$ cat config.mk
export PLATFORM = ihp-sg13g2
export DESIGN_NAME = hcsr04_ranger_flat
export DESIGN_NICKNAME = d
export VERILOG_FILES = /design/src/rtl/hcsr04_if.sv /design/src/rtl/hcsr04_ranger.sv /design/src/flat_wrapper.sv
export SDC_FILE = /design/constraint.sdc
export NUM_CORES = 1
export LEC_CHECK = 0
export BUFFER_PORTS_ARGS = -buffer_cell sg13g2_buf_2
export CORE_MARGIN = 35
export CORE_UTILIZATION = 30
export DETAILED_ROUTE_END_ITERATION = 8
export GPL_ROUTABILITY_DRIVEN = 0
export PLACE_DENSITY_LB_ADDON = 0.3
export SLEW_MARGIN = 20
export SYNTH_ARGS = -nofsm -noshare
export SYNTH_HDL_FRONTEND = slang
export SYNTH_SLANG_ARGS = --single-unit
$ cat constraint.sdc
create_clock -name clk -period 6.2 [get_ports clk]
set_input_delay 0.93 -clock clk [delete_from_list [all_inputs] [get_ports clk]]
set_output_delay 0.93 -clock clk [all_outputs]
set_load 0.02 [all_outputs]
$ cat src/rtl/hcsr04_if.sv
// Signal bundle between the ranging controller and its strobe/sensor/result neighbours.
// The controller sits on the slave side: it takes measure/echo and drives trig and the result.
interface hcsr04_if #(
  parameter int CNT_W = 16
);
  logic             measure;
  logic             echo;
  logic             trig;
  logic             busy;
  logic             valid;
  logic [CNT_W-1:0] echo_us;
  logic [CNT_W-1:0] dist_cm;
  logic             timeout;

  modport master (
    output measure, echo,
    input  trig, busy, valid, echo_us, dist_cm, timeout
  );

  modport slave (
    input  measure, echo,
    output trig, busy, valid, echo_us, dist_cm, timeout
  );
endinterface

$ cat src/rtl/hcsr04_ranger.sv
// HC-SR04 ranging controller: issues the trigger pulse, times the echo in 1 us clocks
// and converts it to centimetres with a running sub-counter instead of a divider.
module hcsr04_ranger #(
  parameter int TRIG_US    = 10,
  parameter int TIMEOUT_US = 30000,
  parameter int CM_DIV     = 58,
  parameter int CNT_W      = 16
) (
  input  logic     clk,
  input  logic     rst,
  hcsr04_if.slave  bus
);
  localparam int TW = (TRIG_US > 1) ? $clog2(TRIG_US) : 1;
  localparam logic [TW-1:0]    TRIG_LAST = TW'(TRIG_US - 1);
  localparam logic [CNT_W-1:0] TMO_LAST  = CNT_W'(TIMEOUT_US - 1);
  localparam logic [CNT_W-1:0] SUB_LAST  = CNT_W'(CM_DIV - 1);

  typedef enum logic [2:0] {IDLE, TRIG, WAIT_RISE, MEASURE, DONE} state_t;

  state_t           state, next_state;
  logic [2:0]       sync;
  logic             echo_s, echo_d, rise;
  logic [TW-1:0]    trig_cnt;
  logic [CNT_W-1:0] tmo_cnt, echo_cnt, sub_cnt, cm_cnt;
  logic             count_en, tmo_hit, tmo_exit;
  logic             trig_q, valid_q, timeout_q;
  logic [CNT_W-1:0] echo_us_q, dist_cm_q;

  function automatic logic [CNT_W-1:0] sat_inc(input logic [CNT_W-1:0] v);
    return (&v) ? v : v + 1'b1;
  endfunction

  // sync[1] is echo_s, sync[2] its one-cycle-late copy for edge detection
  assign echo_s  = sync[1];
  assign echo_d  = sync[2];
  assign rise    = echo_s & ~echo_d;
  assign tmo_hit = (tmo_cnt == TMO_LAST);

  always_ff @(posedge clk or posedge rst) begin
    if (rst) state <= IDLE;
    else     state <= next_state;
  end

  always_comb begin
    next_state = state;
    count_en   = 1'b0;
    tmo_exit   = 1'b0;
    case (state)
      IDLE:      if (bus.measure) next_state = TRIG;
      TRIG:      if (trig_cnt == TRIG_LAST) next_state = WAIT_RISE;
      WAIT_RISE: begin
        if (tmo_hit) begin
          next_state = DONE;
          tmo_exit   = 1'b1;
        end else if (rise) begin
          next_state = MEASURE;
          count_en   = 1'b1;
        end
      end
      MEASURE: begin
        // timeout takes priority over an echo fall in the same cycle
        if (tmo_hit) begin
          next_state = DONE;
          tmo_exit   = 1'b1;
        end else if (echo_s) begin
          count_en   = 1'b1;
        end else begin
          next_state = DONE;
        end
      end
      DONE:      next_state = IDLE;
      default:   next_state = IDLE;
    endcase
  end

  always_ff @(posedge clk or posedge rst) begin
    if (rst) begin
      sync     <= '0;
      trig_cnt <= '0;
      tmo_cnt  <= '0;
      echo_cnt <= '0;
      sub_cnt  <= '0;
      cm_cnt   <= '0;
    end else begin
      sync     <= {sync[1:0], bus.echo};
      trig_cnt <= (state == TRIG) ? trig_cnt + 1'b1 : '0;
      if (state == TRIG) begin
        tmo_cnt  <= '0;
        echo_cnt <= '0;
        sub_cnt  <= '0;
        cm_cnt   <= '0;
      end else begin
        if (state == WAIT_RISE || state == MEASURE) tmo_cnt <= sat_inc(tmo_cnt);
        if (count_en) begin
          echo_cnt <= sat_inc(echo_cnt);
          if (sub_cnt == SUB_LAST) begin
            sub_cnt <= '0;
            cm_cnt  <= sat_inc(cm_cnt);
          end else begin
            sub_cnt <= sub_cnt + 1'b1;
          end
        end
      end
    end
  end

  // Outputs are loaded on the edge entering DONE so they line up with valid
  always_ff @(posedge clk or posedge rst) begin
    if (rst) begin
      trig_q    <= 1'b0;
      valid_q   <= 1'b0;
      timeout_q <= 1'b0;
      echo_us_q <= '0;
      dist_cm_q <= '0;
    end else begin
      trig_q  <= (next_state == TRIG);
      valid_q <= (next_state == DONE);
      if (next_state == DONE) begin
        timeout_q <= tmo_exit;
        echo_us_q <= tmo_exit ? '0 : echo_cnt;
        dist_cm_q <= tmo_exit ? '0 : cm_cnt;
      end
    end
  end

  assign bus.trig    = trig_q;
  assign bus.busy    = (state != IDLE);
  assign bus.valid   = valid_q;
  assign bus.timeout = timeout_q;
  assign bus.echo_us = echo_us_q;
  assign bus.dist_cm = dist_cm_q;
endmodule

$ cat src/flat_wrapper.sv
// flat-port wrapper written by rule: the top's interface ports become plain ports
module hcsr04_ranger_flat 
#(
  parameter int TRIG_US    = 10,
  parameter int TIMEOUT_US = 30000,
  parameter int CM_DIV     = 58,
  parameter int CNT_W      = 16
)
  (clk, rst, bus_measure, bus_echo, bus_trig, bus_busy, bus_valid, bus_echo_us, bus_dist_cm, bus_timeout);
  hcsr04_if #(.CNT_W(CNT_W)) bus_i ();
  input  logic clk;
  input  logic rst;
  input wire logic [$bits(bus_i.measure)-1:0] bus_measure;
  input wire logic [$bits(bus_i.echo)-1:0] bus_echo;
  output wire logic [$bits(bus_i.trig)-1:0] bus_trig;
  output wire logic [$bits(bus_i.busy)-1:0] bus_busy;
  output wire logic [$bits(bus_i.valid)-1:0] bus_valid;
  output wire logic [$bits(bus_i.echo_us)-1:0] bus_echo_us;
  output wire logic [$bits(bus_i.dist_cm)-1:0] bus_dist_cm;
  output wire logic [$bits(bus_i.timeout)-1:0] bus_timeout;
  assign bus_i.measure = bus_measure;
  assign bus_i.echo = bus_echo;
  assign bus_trig = bus_i.trig;
  assign bus_busy = bus_i.busy;
  assign bus_valid = bus_i.valid;
  assign bus_echo_us = bus_i.echo_us;
  assign bus_dist_cm = bus_i.dist_cm;
  assign bus_timeout = bus_i.timeout;
  hcsr04_ranger #(.TRIG_US(TRIG_US), .TIMEOUT_US(TIMEOUT_US), .CM_DIV(CM_DIV), .CNT_W(CNT_W)) u_core (.clk(clk), .rst(rst), .bus(bus_i));
endmodule
-- Word level (Yosys, flattened, before mapping)
Index checks and enable logic that the tools add are counted.
- muxes and demuxes: 30
- reductions and logical operators: 13
- bitwise logic cells: 2
- eq/ne operators: 11
- add/sub/neg operators: 5
- operators with widths (operator ; number):
    16-bit 2-to-1 mux ; 15
    16-bit by 1-bit adder with 16-bit output, second input constant ; 4
    16-bit AND reduction ; 3
    3-bit 2-to-1 mux ; 6
    16-bit by 15-bit equality test with 1-bit output, second input constant ; 1
    16-bit by 6-bit equality test with 1-bit output, second input constant ; 1
    3-bit one-hot mux with 4 select lines ; 1
    3-bit by 1-bit equality test with 1-bit output, second input constant ; 2
    3-bit by 2-bit equality test with 1-bit output, second input constant ; 2
    1-bit 2-to-1 mux ; 6
    2-bit by 1-bit inequality test with 1-bit output, second input constant ; 3
    2-bit nonzero test ; 3
    4-bit by 1-bit adder with 4-bit output, second input constant ; 1
    4-bit equality test, second input constant ; 1
    4-bit 2-to-1 mux ; 1
    2-bit AND reduction ; 2
    3-bit equality test, second input constant ; 1
    3-bit zero test ; 1
    3-bit AND reduction ; 1
    3-bit nonzero test ; 1
    1-bit one-hot mux with 2 select lines ; 1
    2-bit OR reduction ; 1
    1-bit bitwise AND ; 1
    1-bit logical OR ; 1
    1-bit NOT ; 1
- output and inout port bits: 36
- register bits after elaboration: 109
- logic and storage cells: 73

-- Logic depth before layout (Yosys ltp)
- depth in word-level cells: 7
- mapped depth: 10
- depth with buffers taken out: 6

-- Worst setup path before layout
OpenSTA, ideal clock, no wires.
- kind: register -> output
- from: register u_core.state[2]
- to: output port bus_busy
- path slack: 4.752 ns
- cell stages (with the launch flop): 3
- data arrival time: 0.518 ns
- required time: 5.270 ns
- cell sequence: dfrbpq_1 nor2_1 nand2b_1
- word-level cells in the longest chain between the ends: 1
- RTL lines (item ; RTL line ; source):
    from (decl) ; hcsr04_ranger.sv:20 ; state_t state, next_state;
    from (signal assigned) ; hcsr04_ranger.sv:41 ; else state <= next_state;
    3-bit nonzero test ; hcsr04_ranger.sv:127 ; assign bus.busy = (state != IDLE);
    to (decl) ; flat_wrapper.sv:16 ; output wire logic [$bits(bus_i.busy)-1:0] bus_busy;
Every way passes these cells.

==> flow_summary_export.csv <==
group,metric,value,unit
outcome,status,"finished with violations",
outcome,violations,"fanout limit",
pwr,peakVddDrop,2.19,mV
worst_setup_path,cp.arrival,2.14,ns
finish,final_cell_mix,"dfrbpq_1, nor2_1, a21oi_1, buf_1, o21ai_1",
finish,drive_above_1_share,0.104,
die,die_w,251,µm
detailed_routing,wl_per_cell,25.7,µm
worst_setup_path,crit_chain,"buf_2, inv_1, buf_1, buf_1, buf_1, buf_1",
timing,fmax,0.497,GHz
die,core-area,32100,µm²
clock_network,post_cts_resized,0,
synthesis,syn_inst,584,
die,start_util,0.305,
global_routing,grt_start_max_net_pins,17,
timing,clock_skew,0.00777,ns
synthesis,ys_warn_count,1,
pwr,p_per_area,164,nW/µm²
placement,dp.cells,632,
timing,slew_violations,0,
detailed_routing,num_vias,4155,
worst_setup_path,path_buf_inv,6,
placement,dpl.hpwl,13000,µm
clock_network,clkSinkCount,108,
finish,final_cells,653,
clock_network,cts_made_buffers,17,
clock_network,cts-root-buf,"buf_8",
global_routing,grt.overflow.total,0,
detailed_routing,wl,16800,µm
clock_network,tritoncts,"built",
worst_setup_path,end_kind,"asynchronous set/reset pin",
detailed_routing,metal2_length,9160,µm
timing,setup_viol,0,
clock_network,insertion_delay,0.30,ns
global_routing,grt_use_total,0.0360,
synthesis,avgSynthCellArea,16.8,µm²
detailed_routing,wl_metal4,299,µm
worst_setup_path,critPathMaxStageDelay,0.25,ns
worst_setup_path,path_delay_family,"buffers and inverters",
pwr,leakage,1380,nW
synthesis,synthesis.nets,588,
finish,area_delta_synth_final,11.0,%
finish,n_antenna_cell,0,
detailed_routing,drc,0,
synthesis,ys_seq_area_frac,0.541,
detailed_routing,dr.pass1.iters,5,
clock_network,ctsHoldBuffers,0,
die,io_pins,40,
worst_setup_path,path_class,"in -> async",
die,nWellTaps,0,
clock_network,clkTransAtPathRegs,0.03,ns
global_routing,grt_pass1_vias,4221,
synthesis,syn_area,9790,µm²
clock_network,clockBufferDepth,2,
placement,io_buffers,39,
worst_setup_path,cp_max_fo,8,
global_routing,grt_first_pass_wirelength,26700,µm
timing,drv_fanout,1,
worst_setup_path,required,6.32,ns
detailed_routing,ant_nets,0,
timing,tightest_slew,0.398,ns
detailed_routing,metal3_length,7340,µm
timing,min_period,2.01,ns
finish,final_common_cell,"dfrbpq_1",
clock_network,cts_max_level,4,
die,num_rows,47,
synthesis,yosys.cell_types.count,34,
finish,nets,655,
min_path,hold_class,"reg -> reg",
timing,rsz0062_at_grt,"false",
finish,n_fill_cell,2060,
clock_network,post-cts-setup-buffer-count,0,
timing,slew_headroom,0.841,
die,die_h,251,µm
timing,final_hold_viol_count,0,
synthesis,synth_top_area_cell,"dfrbpq_1",
timing,worst_hold_slack,0.196,ns
synthesis,synth-seq-cells,108,
global_routing,antenna_found_initial,0,
timing,finalSetupTns,0,ns
worst_setup_path,critPathMostFrequentCell,"buf_1",
die,die_area,62800,µm²
flow_run,max-cap-violations,0,
detailed_routing,routed_via_density,6.36,
worst_setup_path,cpMaxStageDelayCell,"buf_1",
worst_setup_path,start_kind,"input pin",
timing,timing.final.crit_share,0.325,
detailed_routing,drt_iter0_markers,170,
synthesis,synth.area.top_cells,"dfrbpq_1, a21oi_1, nor2_1",
synthesis,synth_top_area_share,0.541,
## worst paths after layout
| path | from | endpoint | slack [ns] | cells after the start |
|---|---|---|---|---|
| max | rst | u_core.bus.echo_us[10]$_DFFE_PP0P_ | 4.19 | 6 |
| min | u_core.sync[0]$_DFF_PP0_ | u_core.sync[1]$_DFF_PP0_ | 0.20 | 0 |
| max reg2reg | u_core.cm_cnt[1]$_DFFE_PP0P_ | u_core.cm_cnt[10]$_DFFE_PP0P_ | 4.34 | 7 |
| min reg2reg | u_core.sync[0]$_DFF_PP0_ | u_core.sync[1]$_DFF_PP0_ | 0.20 | 0 |
| max in group clk | u_core.cm_cnt[1]$_DFFE_PP0P_ | u_core.cm_cnt[10]$_DFFE_PP0P_ | 4.34 | 7 |
| min in group asynchronous | rst | u_core.sub_cnt[6]$_DFFE_PP0P_ | 1.00 | 2 |
## cells in the mapped netlist (all sizes together)
cell type,n
a21o,9
a21oi,60
a22oi,4
and2,11
and3,5
and4,1
buf,36
dfrbpq,108
inv,30
mux2,6
nand2,27
nand2b,8
nand3,36
nand3b,4
nand4,20
nor2,74
nor2b,36
nor3,15
nor4,12
o21ai,43
or2,8
or3,6
or4,2
xnor2,9
xor2,14
## worst register-to-register path, stage by stage (launching register included)
cell and delay [ns]:
dfrbpq_1 0.23, nand4_1 0.30, nor4_1 0.39, nand2b_1 0.14
nand4_1 0.14, buf_1 0.20, mux2_2 0.22, a21o_1 0.12
## cells by family after synthesis
group | after synthesis | share of synthesized area
and+or+nand+nor | 265 | 0.247
AOI/OAI and AO/OA | 116 | 0.112
DFF | 108 | 0.541
buffers and inverters | 66 | 0.0554
xor gates and xnor gates | 23 | 0.0341
muxes | 6 | 0.0113
## layer usage
layer	part of all wire	GRT usage	vias up
Metal1	-	-	2208
Metal2	0.55	0.0902	1890
Metal3	0.44	0.0570	57
Metal4	0.018	0.000345	0
Metal5	0	0	-
## power breakdown
group          internal [W]  switching, W  total [W]
registers          0.000982     0.0000163   0.000999
clock network      0.000388      0.000192   0.000581
logic             0.0000655      0.000133   0.000198
## through the flow
stage | area (µm²) | util | total power (W) | worst slack, ns
finish | 10900 | 0.339 | 0.00178 | 4.19
global route | 10900 | 0.339 | 0.00184 | 4.07
CTS | 10900 | 0.339 | 0.00180 | 4.17
detailed placement | 10100 | 0.315 | 0.00121 | 3.83
global placement | 10100 | 0.315 | 0.00121 | 3.87
floorplan | 9790 | - | 0.00116 | 3.21
## final cells by class
type	count	area, µm²	area share
flip-flops and latches	108	5290	0.487
multi-input cells	410	3960	0.364
clock buffers	17	749	0.0690
repair buffers	84	680	0.0626
inverters	30	163	0.0150
clock inverters	4	21.8	0.00200
## flip-flops by register name, indices dropped and copies added, names as in the netlist
| name | cells |
|---|---|
| u_core.bus.trig | 1 |
| u_core.trig_cnt | 4 |
| u_core.state | 3 |
| u_core.bus.dist_cm | 16 |
| u_core.bus.timeout | 1 |
| u_core.tmo_cnt | 16 |
| u_core.sync | 3 |
| u_core.echo_cnt | 16 |
| u_core.bus.echo_us | 16 |
| u_core.sub_cnt | 16 |
| u_core.cm_cnt | 16 |
(Power assumes the default switching activity.)
